This run uses the ASAP7 PDK with modified .lib files. The gates' delay, capacitance and power values were changed, so the results differ from those of the original ASAP7. The other PDK files (.lef, .gds, wire RC) are unchanged.

## src/rtl/arb3_rr.sv

```systemverilog
// Three-requester round-robin arbiter with hold/release handshake.
// Define ARB_TIMEOUT_EN to add the HOLD_MAX grant timeout, MASK and FLUSH cycle.
module arb3_rr #(
  parameter int unsigned HOLD_MAX = 16
) (
  input  logic       CLK,
  input  logic       R,
  input  logic [2:0] REQ,
  input  logic       DONE,
  output logic [2:0] GNT,
  output logic [1:0] GID,
  output logic       BUSY,
  output logic       TOUT
);

  localparam logic [1:0] S_IDLE  = 2'd0;
  localparam logic [1:0] S_GRANT = 2'd1;
`ifdef ARB_TIMEOUT_EN
  localparam logic [1:0] S_FLUSH = 2'd2;
`endif

  logic [1:0] state_q, state_d;
  logic [1:0] ptr_q, ptr_d;
  logic [2:0] gnt_q, gnt_d;
  logic [1:0] gid_q, gid_d;
  logic       busy_q, busy_d;
  logic [2:0] elig;
  logic       pickOk;
  logic [1:0] pickIdx;
  logic [1:0] ord0, ord1, ord2;

`ifdef ARB_TIMEOUT_EN
  logic [7:0] cnt_q, cnt_d;
  logic [2:0] mask_q, mask_d;
  logic [2:0] maskSet;
  logic       tout_q, tout_d;

  assign elig = REQ & ~mask_q;
  assign TOUT = tout_q;
`else
  assign elig = REQ;
  assign TOUT = 1'b0;
`endif

  // Search order starts just after the last granted index; a masked requester is skipped
  always_comb begin
    ord0 = 2'd0;
    ord1 = 2'd1;
    ord2 = 2'd2;
    unique case (ptr_q)
      2'd0: begin ord0 = 2'd1; ord1 = 2'd2; ord2 = 2'd0; end
      2'd1: begin ord0 = 2'd2; ord1 = 2'd0; ord2 = 2'd1; end
      default: begin ord0 = 2'd0; ord1 = 2'd1; ord2 = 2'd2; end
    endcase
    pickOk  = 1'b0;
    pickIdx = 2'd0;
    if (elig[ord2]) begin pickOk = 1'b1; pickIdx = ord2; end
    if (elig[ord1]) begin pickOk = 1'b1; pickIdx = ord1; end
    if (elig[ord0]) begin pickOk = 1'b1; pickIdx = ord0; end
  end

  always_comb begin
    state_d = state_q;
    ptr_d   = ptr_q;
    gnt_d   = gnt_q;
    gid_d   = gid_q;
    busy_d  = busy_q;
`ifdef ARB_TIMEOUT_EN
    cnt_d   = cnt_q;
    maskSet = 3'b000;
    tout_d  = tout_q;
`endif
    case (state_q)
      S_IDLE: begin
        if (pickOk) begin
          state_d = S_GRANT;
          gnt_d   = 3'b001 << pickIdx;
          gid_d   = pickIdx;
          busy_d  = 1'b1;
          ptr_d   = pickIdx;
`ifdef ARB_TIMEOUT_EN
          cnt_d   = 8'd0;
`endif
        end
      end
      S_GRANT: begin
        // Release by the owner wins over a timeout landing on the same edge
        if (DONE || !REQ[gid_q]) begin
          state_d = S_IDLE;
          gnt_d   = 3'b000;
          gid_d   = 2'b11;
          busy_d  = 1'b0;
        end
`ifdef ARB_TIMEOUT_EN
        else if (cnt_q == 8'(HOLD_MAX - 1)) begin
          state_d = S_FLUSH;
          gnt_d   = 3'b000;
          gid_d   = 2'b11;
          busy_d  = 1'b0;
          tout_d  = 1'b1;
          maskSet = 3'b001 << gid_q;
        end
        else begin
          cnt_d = cnt_q + 8'd1;
        end
`endif
      end
`ifdef ARB_TIMEOUT_EN
      S_FLUSH: begin
        state_d = S_IDLE;
        tout_d  = 1'b0;
      end
`endif
      default: state_d = S_IDLE;
    endcase
`ifdef ARB_TIMEOUT_EN
    mask_d = (mask_q | maskSet) & REQ;
`endif
  end

  always_ff @(posedge CLK or negedge R) begin
    if (!R) begin
      state_q <= S_IDLE;
      ptr_q   <= 2'd2;
      gnt_q   <= 3'b000;
      gid_q   <= 2'b11;
      busy_q  <= 1'b0;
`ifdef ARB_TIMEOUT_EN
      cnt_q   <= 8'd0;
      mask_q  <= 3'b000;
      tout_q  <= 1'b0;
`endif
    end else begin
      state_q <= state_d;
      ptr_q   <= ptr_d;
      gnt_q   <= gnt_d;
      gid_q   <= gid_d;
      busy_q  <= busy_d;
`ifdef ARB_TIMEOUT_EN
      cnt_q   <= cnt_d;
      mask_q  <= mask_d;
      tout_q  <= tout_d;
`endif
    end
  end

  assign GNT  = gnt_q;
  assign GID  = gid_q;
  assign BUSY = busy_q;

endmodule

```

## config.mk

```make
export PLATFORM = asap7
export DESIGN_NAME = arb3_rr
export DESIGN_NICKNAME = d
export VERILOG_FILES = /design/src/rtl/arb3_rr.sv
export SDC_FILE = /design/constraint.sdc
export NUM_CORES = 1
export LEC_CHECK = 0
export BUFFER_PORTS_ARGS = -buffer_cell BUFx2_ASAP7_75t_R
export CORE_AREA = 1 1 5.1 5.3
export CORNER = TC
export CTS_BUF_LIST = BUFx4_ASAP7_75t_R
export DETAILED_ROUTE_END_ITERATION = 8
export DIE_AREA = 0 0 6.1 6.3
export GPL_ROUTABILITY_DRIVEN = 1
export GPL_TIMING_DRIVEN = 0
export HOLD_SLACK_MARGIN = 3.0
export PLACE_DENSITY = 0.72
export SLEW_MARGIN = 40
export SYNTH_ARGS = -nofsm -noshare
export SYNTH_HDL_FRONTEND = slang
export SYNTH_SLANG_ARGS = --single-unit
export TC_NLDM_LIB_FILES = /design/modified/asap7sc7p5t_AO_RVT_TT_nldm_211120.lib /design/modified/asap7sc7p5t_INVBUF_RVT_TT_nldm_220122.lib /design/modified/asap7sc7p5t_OA_RVT_TT_nldm_211120.lib /design/modified/asap7sc7p5t_SIMPLE_RVT_TT_nldm_211120.lib /design/modified/asap7sc7p5t_SEQ_RVT_TT_nldm_220123.lib
```

## constraint.sdc

```tcl
# times in ps, capacitances in fF
create_clock -name CLK -period 149 [get_ports CLK]
set_input_delay 14.9 -clock CLK [delete_from_list [all_inputs] [get_ports CLK]]
set_output_delay 14.9 -clock CLK [all_outputs]
set_load 0.5 [all_outputs]
```

## asap7_excerpts/config.mk

```make
# Excerpt of asap7/config.mk
# The design's config.mk overrides what is set with ?=.
export DONT_USE_CELLS          = *x1p*_ASAP7* *xp*_ASAP7*
export DONT_USE_CELLS          += SDF* ICG*
export PLACE_DENSITY ?= 0.60
export MIN_ROUTING_LAYER       ?= M2
export MIN_CLK_ROUTING_LAYER   ?= M4
export MAX_ROUTING_LAYER       ?= M7
```

## asap7_excerpts/tech.lef

```lef
# Excerpt of asap7/lef/asap7_tech_1x_201209.lef
LAYER M2
  TYPE ROUTING ;
  DIRECTION HORIZONTAL ;
  WIDTH 0.018 ;
  PITCH 0.045 0.036 ;
END M2
LAYER M3
  TYPE ROUTING ;
  DIRECTION VERTICAL ;
  PITCH 0.036 ;
  WIDTH 0.018 ;
END M3
LAYER M4
  TYPE ROUTING ;
  DIRECTION HORIZONTAL ;
  PITCH 0.048 ;
  WIDTH 0.024 ;
END M4
LAYER M5
  TYPE ROUTING ;
  DIRECTION VERTICAL ;
  PITCH 0.048 ;
  WIDTH 0.024 ;
END M5
LAYER M6
  TYPE ROUTING ;
  DIRECTION HORIZONTAL ;
  PITCH 0.064 ;
  WIDTH 0.032 ;
END M6
LAYER M7
  TYPE ROUTING ;
  DIRECTION VERTICAL ;
  PITCH 0.064 ;
  WIDTH 0.032 ;
  TYPE ROUTING ;
  DIRECTION VERTICAL ;
END M7
# Excerpt of asap7/lef/asap7sc7p5t_28_R_1x_220121a.lef
SITE asap7sc7p5t
  CLASS CORE ;
  SIZE 0.054 BY 0.270 ;
END asap7sc7p5t
```

## asap7_excerpts/setRC.tcl

```tcl
# Excerpt of asap7/setRC.tcl
# Resistance in kohm and capacitance in fF, per um of wire. Final timing uses extracted values instead.
set_layer_rc -layer M2 -resistance 4.62311E-02 -capacitance 1.84542E-01
set_layer_rc -layer M3 -resistance 3.63251E-02 -capacitance 1.53955E-01
set_layer_rc -layer M4 -resistance 2.03083E-02 -capacitance 1.89434E-01
set_layer_rc -layer M5 -resistance 1.93005E-02 -capacitance 1.71593E-01
set_layer_rc -layer M6 -resistance 1.18619E-02 -capacitance 1.76146E-01
set_layer_rc -layer M7 -resistance 1.25311E-02 -capacitance 1.47030E-01
set_wire_rc -signal -resistance 3.23151E-02 -capacitance 1.73323E-01
set_wire_rc -clock -resistance 5.13971E-02 -capacitance 1.44549E-01
```

## asap7_excerpts/modified/cells.lib

```liberty
/* modified .lib: these are not the original PDK's values */
/* An excerpt, not the whole library; the values are the modified ones that the flow read. Cells:
   for some kinds of gate, the type with the most instances after synthesis (run 1). It also covers
   part of the worst setup path after layout (run 1). Delay tables are given for some arcs of that
   path, cut to the rows and columns near its slews and loads. The other tables are samples, cut to
   their first index points. Units and nominal conditions, the same in each file, are given once.
   Other cells, attributes and tables are omitted. */
/* /design/modified/asap7sc7p5t_AO_RVT_TT_nldm_211120.lib (modified) */
library (asap7sc7p5t_AO_RVT_TT_nldm_211120) {
  delay_model : table_lookup;
  capacitive_load_unit (1,ff);
  leakage_power_unit : "1pW";
  time_unit : "1ps";
  voltage_unit : "1V";
  nom_voltage : 0.7;
  lu_table_template (delay_template_7x7_x1) {
    variable_1 : input_net_transition;
    variable_2 : total_output_net_capacitance;
  }
  power_lut_template (power_template_7x7_x1) {
    variable_1 : input_transition_time;
    variable_2 : total_output_net_capacitance;
  }
  cell (AO21x1_ASAP7_75t_R) {
    area : 0.08748;
    leakage_power () {
      value : 80.0798;
    }
    pin (Y) {
      direction : output;
      function : "(A1 * A2) + (B)";
      timing () {
        related_pin : "A1";
        timing_sense : positive_unate;
        timing_type : combinational;
        cell_rise (delay_template_7x7_x1) {
          index_1 ("5, 10, 20");
          index_2 ("0.72, 1.44, 2.88");
          values ( \
            "9.25568, 11.0723, 14.3734", \
            "9.87068, 11.6865, 14.9845", \
            "11.0004, 12.8181, 16.1228" \
          );
        }
      }
      internal_power () {
        related_pin : "B";
        when : "(!A1 * !A2)";
        rise_power (power_template_7x7_x1) {
          index_1 ("5, 10");
          index_2 ("0.72, 1.44, 2.88");
          values ( \
            "0.134426, 0.139818, 0.144232", \
            "0.128893, 0.13398, 0.138557" \
          );
        }
      }
    }
    pin (A1) {
      direction : input;
      capacitance : 0.44482;
    }
    pin (A2) {
      direction : input;
      capacitance : 0.456016;
    }
    pin (B) {
      direction : input;
      capacitance : 0.45659;
    }
  }
}
/* /design/modified/asap7sc7p5t_INVBUF_RVT_TT_nldm_220122.lib (modified) */
library (asap7sc7p5t_INVBUF_RVT_TT_nldm_211120) {
  lu_table_template (delay_template_7x7_x1) {
    variable_1 : input_net_transition;
    variable_2 : total_output_net_capacitance;
  }
  cell (BUFx2_ASAP7_75t_R) {
    area : 0.0729;
    leakage_power () {
      value : 96.8625;
    }
    pin (Y) {
      direction : output;
      function : "A";
      timing () {
        related_pin : "A";
        timing_sense : positive_unate;
        timing_type : combinational;
        cell_rise (delay_template_7x7_x1) {
          index_1 ("5, 10, 20");
          index_2 ("1.44, 2.88, 5.76");
          values ( \
            "9.08372, 10.8622, 14.067", \
            "10.0372, 11.7783, 15.0419", \
            "11.7701, 13.523, 16.7136" \
          );
        }
      }
    }
    pin (A) {
      direction : input;
      capacitance : 0.491537;
    }
  }
  cell (INVx1_ASAP7_75t_R) {
    area : 0.04374;
    leakage_power () {
      value : 19.4403;
    }
    pin (Y) {
      direction : output;
      function : "!A";
      timing () {
        related_pin : "A";
        timing_sense : negative_unate;
        timing_type : combinational;
        cell_rise (delay_template_7x7_x1) {
          index_1 ("5, 10");
          index_2 ("0.72, 1.44, 2.88");
          values ( \
            "6.90715, 9.84125, 15.5755", \
            "8.69936, 11.6159, 17.3129" \
          );
        }
      }
    }
    pin (A) {
      direction : input;
      capacitance : 0.533138;
    }
  }
}
/* /design/modified/asap7sc7p5t_OA_RVT_TT_nldm_211120.lib (modified) */
library (asap7sc7p5t_OA_RVT_TT_nldm_211120) {
  lu_table_template (delay_template_7x7_x1) {
    variable_1 : input_net_transition;
    variable_2 : total_output_net_capacitance;
  }
  cell (OAI22x1_ASAP7_75t_R) {
    area : 0.1458;
    leakage_power () {
      value : 72.137;
    }
    pin (Y) {
      direction : output;
      function : "(!A1 * !A2) + (!B1 * !B2)";
      timing () {
        related_pin : "A1";
        timing_sense : negative_unate;
        timing_type : combinational;
        cell_rise (delay_template_7x7_x1) {
          index_1 ("5, 10");
          index_2 ("0.72, 1.44");
          values ( \
            "6.19446, 7.96776", \
            "6.94176, 8.72034" \
          );
        }
      }
    }
    pin (A1) {
      direction : input;
      capacitance : 1.04886;
    }
    pin (A2) {
      direction : input;
      capacitance : 1.18404;
    }
    pin (B1) {
      direction : input;
      capacitance : 0.959173;
    }
    pin (B2) {
      direction : input;
      capacitance : 1.09935;
    }
  }
}
/* /design/modified/asap7sc7p5t_SIMPLE_RVT_TT_nldm_211120.lib (modified) */
library (asap7sc7p5t_SIMPLE_RVT_TT_nldm_211120) {
  lu_table_template (delay_template_7x7_x1) {
    variable_1 : input_net_transition;
    variable_2 : total_output_net_capacitance;
  }
  power_lut_template (power_template_7x7_x1) {
    variable_1 : input_transition_time;
    variable_2 : total_output_net_capacitance;
  }
  cell (AND2x2_ASAP7_75t_R) {
    area : 0.08748;
    leakage_power () {
      value : 92.8673;
    }
    pin (Y) {
      direction : output;
      function : "(A * B)";
      internal_power () {
        related_pin : "B";
        rise_power (power_template_7x7_x1) {
          index_1 ("5, 10");
          index_2 ("1.44, 2.88, 5.76");
          values ( \
            "0.187354, 0.195836, 0.204521", \
            "0.183735, 0.192124, 0.201008" \
          );
        }
      }
    }
    pin (A) {
      direction : input;
      capacitance : 0.367328;
    }
    pin (B) {
      direction : input;
      capacitance : 0.400005;
    }
  }
  cell (AND2x4_ASAP7_75t_R) {
    area : 0.1458;
    pin (Y) {
      direction : output;
      function : "(A * B)";
      timing () {
        related_pin : "B";
        timing_sense : positive_unate;
        timing_type : combinational;
        cell_rise (delay_template_7x7_x1) {
          index_1 ("20, 40");
          index_2 ("2.88, 5.76");
          values ( \
            "14.7276, 16.9774", \
            "17.8117, 20.1179" \
          );
        }
      }
    }
    pin (A) {
      direction : input;
      capacitance : 0.777343;
    }
    pin (B) {
      direction : input;
      capacitance : 0.749677;
    }
  }
  cell (NAND2x2_ASAP7_75t_R) {
    area : 0.1458;
    leakage_power () {
      value : 82.112;
    }
    pin (Y) {
      direction : output;
      function : "(!A) + (!B)";
      timing () {
        related_pin : "A";
        timing_sense : negative_unate;
        timing_type : combinational;
        cell_rise (delay_template_7x7_x1) {
          index_1 ("20, 40, 80, 160");
          index_2 ("2.88, 5.76");
          values ( \
            "18.3162, 24.0452", \
            "24.7777, 31.4444", \
            "33.9877, 42.9694", \
            "46.9707, 59.1862" \
          );
        }
      }
    }
    pin (A) {
      direction : input;
      capacitance : 1.88361;
    }
    pin (B) {
      direction : input;
      capacitance : 1.99873;
    }
  }
  cell (NOR2x1_ASAP7_75t_R) {
    area : 0.08748;
    leakage_power () {
      value : 53.3408;
    }
    pin (Y) {
      direction : output;
      function : "(!A * !B)";
      timing () {
        related_pin : "A";
        timing_sense : negative_unate;
        timing_type : combinational;
        cell_rise (delay_template_7x7_x1) {
          index_1 ("5, 10");
          index_2 ("0.72, 1.44, 2.88");
          values ( \
            "6.2674, 8.16202, 11.8945", \
            "7.28277, 9.19235, 12.9442" \
          );
        }
      }
    }
    pin (A) {
      direction : input;
      capacitance : 0.931265;
    }
    pin (B) {
      direction : input;
      capacitance : 0.945977;
    }
  }
  cell (OR3x2_ASAP7_75t_R) {
    area : 0.10206;
    leakage_power () {
      value : 81.8483;
    }
    pin (Y) {
      direction : output;
      function : "(A) + (B) + (C)";
      timing () {
        related_pin : "C";
        timing_sense : positive_unate;
        timing_type : combinational;
        cell_rise (delay_template_7x7_x1) {
          index_1 ("5, 10");
          index_2 ("1.44, 2.88, 5.76");
          values ( \
            "16.3867, 19.6712, 25.6765", \
            "18.1398, 21.4145, 27.4305" \
          );
        }
      }
    }
    pin (A) {
      direction : input;
      capacitance : 0.526399;
    }
    pin (B) {
      direction : input;
      capacitance : 0.49049;
    }
    pin (C) {
      direction : input;
      capacitance : 0.516618;
    }
  }
  cell (TIEHIx1_ASAP7_75t_R) {
    area : 0.04374;
    leakage_power () {
      value : 0.68393;
    }
    pin (H) {
      direction : output;
      function : "1";
    }
  }
}
/* /design/modified/asap7sc7p5t_SEQ_RVT_TT_nldm_220123.lib (modified) */
library (asap7sc7p5t_SEQ_RVT_TT_nldm_220123) {
  lu_table_template (delay_template_7x7) {
    variable_1 : input_net_transition;
    variable_2 : total_output_net_capacitance;
  }
  power_lut_template (passive_power_template_7x1) {
    variable_1 : input_transition_time;
  }
  cell (DFFASRHQNx1_ASAP7_75t_R) {
    area : 0.37908;
    leakage_power () {
      value : 103.88;
    }
    pin (QN) {
      direction : output;
      function : "IQN";
      timing () {
        related_pin : "CLK";
        timing_sense : non_unate;
        timing_type : rising_edge;
        cell_fall (delay_template_7x7) {
          index_1 ("5, 10, 20");
          index_2 ("2.88, 5.76");
          values ( \
            "54.445, 65.3227", \
            "55.8458, 66.7233", \
            "58.568, 69.4475" \
          );
        }
      }
    }
    pin (CLK) {
      direction : input;
      capacitance : 0.476786;
      internal_power () {
        when : "(!D * !RESETN * !SETN * !QN)";
        rise_power (passive_power_template_7x1) {
          index_1 ("5, 10");
          values ( \
            "0.357799, 0.353905" \
          );
        }
      }
    }
    pin (D) {
      direction : input;
      capacitance : 0.578529;
    }
    pin (RESETN) {
      direction : input;
      capacitance : 0.761984;
    }
    pin (SETN) {
      direction : input;
      capacitance : 1.11183;
    }
    ff (IQN,IQNN) {
      clear : "!SETN";
      clocked_on : "CLK";
      next_state : "!D";
      preset : "!RESETN";
    }
  }
}
```

# results with the modified .lib
# Word level (Yosys, flattened, before mapping)
# Cells that the tools add are included.
# totals
regBits	10
# classes
reduce_logical	8
eq_ne	4
mux	29
magnitude_cmp	4
shift	1
# op_table
cell	count
$pmux 2 s2	5
$mux 2	7
$lt 2x3->1 const B	4
$mux 1	9
$bmux 1 s2	4
$mux 3	2
$pmux 3 s2	1
$eq 2x1->1 const B	2
$logic_not 2->1	2
$ne 2x2->1 const B	2
$reduce_and 2->1	2
$reduce_and 3->1	1
$shl 1x2->3 const A	1
$pmux 1 s2	1
$reduce_bool 2->1	1
$logic_not 1->1	1
$logic_or 1x1->1	1

# Logic depth before layout (Yosys ltp)
# Gate-level depths: netlist (run 1).
# logic_depth
depth_word	10
mapped_depth	5
mapped_depth_nobuf	4

# Worst setup path after synthesis (run 1)
# No wires, ideal clock.
# synth_path
path_type	reg-to-reg
start	reg gid_q[0], in the netlist GID[0]
end	reg gnt_q[2], in the netlist GNT[2]
synth_period_minus_slack_ps	130.1
stages_incl_launch_ff	6
n_path_buf	1
setup_slack_ps	18.9
arrival_time_ps	124.4
setup_ps	5.6
cell_sequence	DFFASRHQNx1 -> AND2x2 -> AO21x1 -> AO221x1 -> AO33x2 -> BUFx2
# synth_between
elab_chain_cells	6
# synth_lines
item	line	source
start: declaration	25	logic [1:0] gid_q, gid_d;
start signal: assignment	137	gid_q <= gid_d;
$bmux 1 s2	88	if (DONE || !REQ[gid_q]) begin
$mux 1 (not written as such)	88	
$logic_not 1->1	88	
$logic_or 1x1->1	88	
$ne 2x2->1 (no line)	--	
$reduce_and 3->1 (no line)	--	
end signal: assignment	136	gnt_q <= gnt_d;
end: declaration	24	logic [2:0] gnt_q, gnt_d;
# No other way between the ends. The select of a mux whose other input is x is not followed.
# A chain may end at the register's enable or synchronous reset.

# Cells and area after synthesis (run 1), for the excerpt's cell types
# synth_cell_usage
lib_cell	count	area_um2
DFFASRHQNx1	8	3.033
INVx1	6	0.262
AO21x1	5	0.437
AND2x2	4	0.350
OR3x2	2	0.204
NOR2x1	2	0.175
BUFx2	2	0.146
AND2x4	1	0.146
NAND2x2	1	0.146
OAI22x1	1	0.146
TIEHIx1	1	0.044
other types (13)	13	1.575
all cells	46	6.663

# Slew, load and delay along the final worst setup path (run 1)
# Extracted parasitics: loads include the wires, and delays are computed at the effective capacitance, not at the whole load.
# layout_path_start
path_type	reg-to-reg
launch_clk_at_ps	23.6
# layout_path_arcs
lib_cell	pins	edges	wire_delay_in_ps	input_transition_ps	fanout	output_load_fF	cell_delay_ps
DFFASRHQNx1	CLK -> QN	rise -> fall	0.0	6.9	7	5.46	64.3
NAND2x2	A -> Y	fall -> rise	0.9	46.2	7	4.65	30.4
AND2x4	B -> Y	rise -> rise	0.4	34.2	1	0.61	15.1
OR3x2	C -> Y	rise -> rise	0.1	4.7	1	0.71	14.6
# layout_path_end
arrival_time_ps	149.4
t_required_ps	158.9
setup_slack_ps	9.5

# results with the modified .lib
==> results of run 1 <==
## Yosys cell counts
master       instances
AND2x2               4
AND2x4               1
AND3x1               1
AO21x1               5
AO221x1              1
AO31x2               1
AO33x2               1
AOI21x1              1
AOI221x1             1
BUFx2                2
DFFASRHQNx1          8
INVx1                6
INVx2                1
INVx3                1
NAND2x2              1
NOR2x1               2
NOR3x1               1
OA211x2              1
OA21x2               1
OAI22x1              1
OR2x2                1
OR3x2                2
TIEHIx1              1
TIELOx1              1
## metrics by stage
| step | cells | hold WS, ps | total power [W] |
|---|---|---|---|
| 6_report | 100 | 6.58 | 0.000457 |
| 5_1_grt | 100 | 7.00 | 0.000471 |
| 4_1_cts | 100 | 6.68 | 0.000459 |
| 3_5_place_dp | 94 | 9.61 | 0.000373 |
| 3_3_place_gp | 94 | 9.60 | 0.000369 |
| 2_1_floorplan | 53 | -6.70 | 0.000316 |
## flip-flops by register name (all words and copies together), names as in the netlist
| register | flops |
|---|---|
| BUSY | 1 |
| GID | 2 |
| ptr_q | 2 |
| GNT | 3 |
## cell type report
class                   count  share of cell area
plain buffers               2              0.0159
clock buffers               3              0.0334
inverters                   8              0.0429
multi-input cells          26               0.328
flip-flops and latches      8               0.331
well taps                  30              0.0954
tie cells                   9              0.0429
repair buffers             14               0.111
## path summary, 6_finish.rpt
check / end / startpoint / cells past startpoint
min in group CLK: GNT[0] / DONE / 4
hold reg to reg: GNT[1] / GNT[1] / 2
setup reg to reg: GID[1] / BUSY / 3
setup / recovery: GID[1] / BUSY / 3
hold / removal: GNT[2] / R / 4
max in group asynchronous: ptr_q[1] / R / 4
## power breakdown
| part | internal, W | switching, W | leakage [nW] |
|---|---|---|---|
| Sequential | 0.000139 | 0.0000236 | 0.496 |
| Clock | 0.0000627 | 0.0000212 | 0.254 |
| Combinational | 0.000138 | 0.0000733 | 2.40 |
| Total | 0.000339 | 0.000118 | 3.15 |
## routing by layer
metal / wire, µm / vias to the layer above / global-route usage / share of wire
M6: 0 / 0 / 0 / 0
M2: 44 / 268 / 0.0792 / 0.34
M3: 67 / 30 / 0.0895 / 0.51
M4: 12 / 12 / 0.0287 / 0.092
M5: 6 / 0 / 0.0294 / 0.046
M1: - / 192 / - / -
M7: 0 / - / 0 / 0
## cell families after synthesis
kind of cell,after synthesis
other cells,2
flops,8
buf+inv,10
compound gates,13
simple gates,13
## what timing repair did
action                    in CTS  in global routing
hold buffers                   3                  0
resized for setup              0                  0
hold endpoints to repair       8                  0
## worst max-delay path, stage by stage (launching register included)
cell and delay, ps:
DFFASRHQNx1 64, NAND2x2 30, AND2x4 15, OR3x2 15
==> metrics.yaml, run 1 <==
synth_compound_area_frac: 0.247
gr-total-overflow: 0
vias: 502
synth_cell_type_count: 24
first_pass_iters: 2
cts_setup_buffers: 0
synth_top_cell_area_share: 0.455
maxSlewViolCount: 0
die_h_um: 6.30
fin_ws_ps: 9.53
cp-start-kind: "flip-flop"
mostFrequentLayoutCells: "16 x BUFx2, 8 x DFFASRHQNx1, 8 x TIEHIx1, 6 x INVx1, 5 x AO21x1"
yosys_warnings: 1
hold_class: "in -> async"
syn_area_um2: 6.66
postLayoutCoreUtil: 0.559
r2r_setup_slack_ps: 10
ys_seq_area_frac: 0.455
fin_skew_ps: 0.570
clkSinkCount: 8
synthCells: 46
place_area_um2: 8.65
cts_max_level: 1
num-nets-final: 78
slew_headroom: 0.840
cts_tree: "built"
dp_slack_ps: 10.7
start_util: 0.406
final_area_um2: 9.17
synthTopCellsByArea: "DFFASRHQNx1 46%, AO21x1 6.6%, AND2x2 5.3%, INVx1 3.9%, AO31x2 3.5%"
finalWirelength_um: 131
grt_use_total: 0.0459
multi_input_area_um2: 3.00
tns_ps: 0
area_growth_pct: 37.6
dpl.hpwl_um: 101
ys_ff_latch: 8
cts_made_buffers: 3
finalCritPeriodShare: 0.936
drive_gt1_frac: 0.486
final_common_cell: "BUFx2"
hold_violations: 0
coreArea_um2: 16.4
rsz0062_at_grt: "no"
n_antenna_cell: 0
cts-root-buf: "BUFx4"
criticalPathCategory: "reg -> reg"
max_cap_violations: 0
synth_comb_area_leader: "compound AO/OA/AOI/OAI gates"
crit_path_end_kind: "flip-flop"
worst_pin_slew_ps: 51.3
crit_fanout: 7
rows: 15
dieArea_um2: 38.4
grt_max_degree: 9
via_per_inst: 5.02
synth.largest_area_cell: "DFFASRHQNx1"
grt_pass1_vias: 486
io_pins: 13
die_w_um: 6.10
final-seq-area_um2: 3.03
status: "complete, no violations"
drcViolationCount: 0
power_density_nw_per_um2: 49900
p_leak_nw: 3.15
yosys.area_share.simple: 0.204
fillers: 98
clock_path_buffers: 2
insertion_delay_ps: 24
synthAdderAreaFrac: 0
wl_per_cell_um: 1.31
arrival_ps: 149
cp.required_ps: 159
portBuffers: 11
setup_viol: 0
avgSynthCellArea_um2: 0.145
synth-xor-area-share: 0
fmax_ghz: 7.17
period_needed_ps: 139
initialDrtViolationCount: 1
finalWeightedCongestion: 0.466
vdd_ir_drop_max_mv: 13.1
grt_pass1_wl_um: 204
cts.clk_slew.worst_paths_ps: 7
drtAntennaViolNets: 0
(Power assumes the default switching activity.)
==> inputs of run 2 (changes only) <==
--- a/config.mk
+++ b/config.mk
@@ -14,7 +14,8 @@
 export GPL_ROUTABILITY_DRIVEN = 1
 export GPL_TIMING_DRIVEN = 0
 export HOLD_SLACK_MARGIN = 3.0
-export PLACE_DENSITY = 0.72
+export MAX_ROUTING_LAYER = M5
+export PLACE_DENSITY_LB_ADDON = 0.12
 export SLEW_MARGIN = 40
 export SYNTH_ARGS = -nofsm -noshare
 export SYNTH_HDL_FRONTEND = slang
# results with the modified .lib
==> run 2 against run 1 <==
Die area did not move. Critical path depth did not move. Design area did not move. Combinational power barely moved. Final cell count did not move. Power fell by 0.75%. Clock skew barely moved. Non-clock buffer count did not move. Worst hold slack improved by 0.48 ps. Critical path type unchanged. Largest power group unchanged.
==> metrics.yaml, run 2 (same netlist as run 1, synthesis figures left out) <==
cts.clk_slew.worst_paths_ps: 7
cts_tree: "built"
initialDrtViolationCount: 12
io_pins: 13
clkSinkCount: 8
clock_path_buffers: 2
crit_fanout: 7
cts_made_buffers: 3
grt_pass1_wl_um: 190
coreArea_um2: 16.4
fmax_ghz: 7.14
rows: 15
rsz0062_at_grt: "no"
tns_ps: 0
worst_pin_slew_ps: 51.8
cp.required_ps: 158
max_cap_violations: 0
final_common_cell: "BUFx2"
num-nets-final: 78
die_w_um: 6.10
p_leak_nw: 3.15
grt_max_degree: 9
fin_skew_ps: 0.605
drtAntennaViolNets: 0
maxSlewViolCount: 0
finalWirelength_um: 114
grt_use_total: 0.0548
period_needed_ps: 140
slew_headroom: 0.838
vdd_ir_drop_max_mv: 9.53
finalWeightedCongestion: 0.503
crit_path_end_kind: "flip-flop"
hold_violations: 0
die_h_um: 6.30
portBuffers: 11
arrival_ps: 149
drcViolationCount: 0
finalCritPeriodShare: 0.940
first_pass_iters: 2
criticalPathCategory: "reg -> reg"
area_growth_pct: 37.6
dpl.hpwl_um: 92.3
cts_max_level: 1
n_antenna_cell: 0
insertion_delay_ps: 24
setup_viol: 0
vias: 493
drive_gt1_frac: 0.486
final_area_um2: 9.17
dr_wl_m4_um: 10
dieArea_um2: 38.4
gr-total-overflow: 0
wl_m3_um: 51
hold_class: "in -> async"
cp-start-kind: "flip-flop"
wl_per_cell_um: 1.14
mostFrequentLayoutCells: "16 x BUFx2, 8 x DFFASRHQNx1, 8 x TIEHIx1, 6 x INVx1, 5 x AO21x1"
via_per_inst: 4.93
grt_pass1_vias: 456
wl_m2_um: 44
cts-root-buf: "BUFx4"
power_density_nw_per_um2: 49500
place_area_um2: 8.65
start_util: 0.406
cts_resized: 0
status: "complete, no violations"
largest_reg_flops: 3
==> run 2: cell counts in the layout (fill, tap and decap cells not counted) <==
No cell type changed its count.
==> run 2: cell type report <==
cell class	count	area, µm²
inverters	8	0.394
plain buffers	2	0.146
clock buffers	3	0.306
fillers	105	7.23
multi-input cells	26	3.00
well taps	30	0.875
tie cells	9	0.394
flip-flops and latches	8	3.03
repair buffers	14	1.02
==> run 2: repair_timing <==
| action | in CTS | in global routing |
|---|---|---|
| setup buffers | 0 | 0 |
| hold buffers | 3 | 0 |
| hold endpoints to repair | 8 | 0 |
==> run 2: worst paths after layout <==
path | startpoint | endpoint | slack (ps) | cells past startpoint
max | BUSY | GID[1] | 9 | 3
min | R | GNT[1] | 7 | 4
max reg2reg | BUSY | GID[1] | 9 | 3
min reg2reg | GNT[1] | GNT[1] | 51 | 2
max in group asynchronous | R | ptr_q[1] | 121 | 4
min in group CLK | DONE | GNT[0] | 12 | 4
==> run 2: critical path, stage by stage, from the launching register on <==
cell	delay [ps]
DFFASRHQNx1	65
NAND2x2	30
AND2x4	15
OR3x2	14
==> run 2: metal layers <==
| metal | global-route usage | up-vias | part of all wire |
|---|---|---|---|
| M1 | - | 192 | - |
| M2 | 0.0843 | 263 | 0.39 |
| M3 | 0.0732 | 25 | 0.45 |
| M4 | 0.0218 | 13 | 0.088 |
| M5 | 0.0305 | 0 | 0.061 |
| M6 | - | 0 | 0 |
| M7 | - | - | 0 |
==> run 2: report_power, final <==
group / leakage [nW] / switching, W / internal [W]
sequential: 0.496 / 0.0000232 / 0.000139
combinational: 2.40 / 0.0000705 / 0.000138
clock: 0.254 / 0.0000211 / 0.0000627
total: 3.15 / 0.000115 / 0.000339
==> run 2: through the flow <==
stage,power [W],cells,utilization,worst slack [ps],hold slack (ps)
after global placement,0.000370,94,0.527,9.55,9.80
after CTS,0.000457,100,0.559,8.52,6.96
after floorplan,0.000316,53,-,18.9,-6.70
final,0.000454,100,0.559,8.97,7.05
after global routing,0.000469,100,0.559,5.47,7.85
after detailed placement,0.000371,94,0.527,9.62,9.82
==> inputs of run 3 (changes only) <==
--- a/config.mk
+++ b/config.mk
@@ -15,7 +15,6 @@
 export GPL_TIMING_DRIVEN = 0
 export HOLD_SLACK_MARGIN = 3.0
 export MAX_ROUTING_LAYER = M5
-export PLACE_DENSITY_LB_ADDON = 0.12
 export SLEW_MARGIN = 40
 export SYNTH_ARGS = -nofsm -noshare
 export SYNTH_HDL_FRONTEND = slang
# results with the modified .lib
==> run 3 against run 2 <==
Non-clock buffer count is the same. Via count is 2.2% higher. Clock-buffer cell count stayed put. Worst hold slack got worse by 0.39 ps. Routed wire length rose by 7.9%. Largest cell class unchanged. Critical path depth unchanged. Sequential power about the same. Fmax fell by 1.0%. Power is 0.39% higher. Critical path type unchanged. Global-route usage is 0.42 points higher. First-iteration DRC count up 42%. Design area stayed put.
==> metrics.yaml, run 3 (same netlist as run 1, synthesis figures left out) <==
grt_pass1_wl_um: 204
power_frac_clock: 0.184
setup_viol: 0
status: "complete, no violations"
cp-start-kind: "flip-flop"
path_cells: "NAND2x2 -> AND2x4 -> OR3x2"
vias: 504
holdWs_ps: 6.67
finalCritPeriodShare: 0.950
combPwrFrac: 0.459
max_cap_violations: 0
sw_frac_of_total: 0.256
cts_max_level: 1
cts-root-buf: "BUFx4"
p_int_w: 0.000339
drtAntennaViolNets: 0
p_leak_nw: 3.15
cpMaxStageDelayCell: "DFFASRHQNx1"
power_density_nw_per_um2: 49700
fin_skew_ps: 0.677
die_h_um: 6.30
drcViolationCount: 0
drive_gt1_frac: 0.486
finalWirelength_um: 123
wl_per_cell_um: 1.23
vdd_ir_drop_max_mv: 10.5
n_antenna_cell: 0
crit_path_end_kind: "flip-flop"
fillers: 102
mostFrequentLayoutCells: "16 x BUFx2, 8 x DFFASRHQNx1, 8 x TIEHIx1, 6 x INVx1, 5 x AO21x1"
slowest_delay_ps: 65
fmax_ghz: 7.07
cts_made_buffers: 3
stdcell_count: 100
dpl.cell_count: 94
period_needed_ps: 141
first_pass_iters: 2
maxSlewViolCount: 0
path_buf_inv: 0
worst_pin_slew_ps: 52.4
portBuffers: 11
area_growth_pct: 37.6
dpl.hpwl_um: 94.7
tns_ps: 0
gr-total-overflow: 0
grt_pass1_vias: 483
crit_fanout: 7
seqPwrFrac: 0.357
largest_reg_flops: 3
grt_max_degree: 9
slew_headroom: 0.836
initialDrtViolationCount: 17
finalWeightedCongestion: 0.503
num-nets-final: 78
rsz0062_at_grt: "no"
cts.clk_slew.worst_paths_ps: 7
clkSinkCount: 8
die_w_um: 6.10
grt_use_total: 0.0590
switching_power_w: 0.000116
hold_violations: 0
dieArea_um2: 38.4
hold_class: "in -> async"
insertion_delay_ps: 24
cts_tree: "built"
critPathTopFamily: "flip-flops"
rows: 15
arrival_ps: 151
coreArea_um2: 16.4
start_util: 0.406
via_per_inst: 5.04
io_pins: 13
criticalPathCategory: "reg -> reg"
clock_path_buffers: 2
final_common_cell: "BUFx2"
cp.required_ps: 158
-- run 3: cell counts in the layout (fill, tap and decap cells not counted) --
Identical to the previous run, type by type.
-- run 3: layout make-up --
type                       instances  area, µm²  area share
sequential                         8       3.03       0.331
multi-input combinational         26       3.00       0.328
timing repair buffer              14       1.02       0.111
tap                               30      0.875      0.0954
inverter                           8      0.394      0.0429
tie                                9      0.394      0.0429
clock buffer                       3      0.306      0.0334
buffer                             2      0.146      0.0159
-- run 3: per-stage QoR --
step	power (W)	worst slack [ps]	area, µm²	utilization
floorplan	0.000316	18.9	6.97	-
global placement	0.000370	9.58	8.65	0.527
detailed placement	0.000371	8.40	8.65	0.527
CTS	0.000459	7.32	9.17	0.559
global route	0.000470	4.61	9.17	0.559
finish	0.000456	7.50	9.17	0.559
-- run 3: path summary, 6_finish.rpt --
| check | startpoint | to | slack [ps] | cells after the start |
|---|---|---|---|---|
| max | BUSY | GID[1] | 8 | 3 |
| min | R | GNT[1] | 7 | 4 |
| max reg2reg | BUSY | GID[1] | 8 | 3 |
| min reg2reg | GNT[1] | GNT[1] | 51 | 2 |
| max in group asynchronous | R | GID[1] | 120 | 4 |
| min in group CLK | DONE | GNT[0] | 12 | 4 |
-- run 3: power groups by stage --
| stage | clock, W | combinational, W | sequential, W |
|---|---|---|---|
| final | 0.0000838 | 0.000209 | 0.000163 |
| after detailed placement | 0 | 0.000207 | 0.000164 |
| after global placement | 0 | 0.000207 | 0.000163 |
| after floorplan | 0 | 0.000156 | 0.000160 |
| after global routing | 0.0000867 | 0.000219 | 0.000164 |
| after CTS | 0.0000848 | 0.000211 | 0.000163 |
-- run 3: worst min-delay path: cells and delay by family --
kind	cells	cell delay [ps]
buffers and inverters	4	37
-- run 3: layer usage --
| metal | global-route usage | up-vias | wire (µm) |
|---|---|---|---|
| M1 | - | 192 | - |
| M2 | 0.0862 | 271 | 46 |
| M3 | 0.0822 | 31 | 56 |
| M4 | 0.0195 | 10 | 12 |
| M5 | 0.0370 | 0 | 7 |
| M6 | - | 0 | 0 |
| M7 | - | - | 0 |
-- run 3: timing repair --
item	in CTS	in global routing
setup buffers	0	0
endpoints found under the hold margin	8	0
hold buffers	3	0
gates resized for setup	0	0
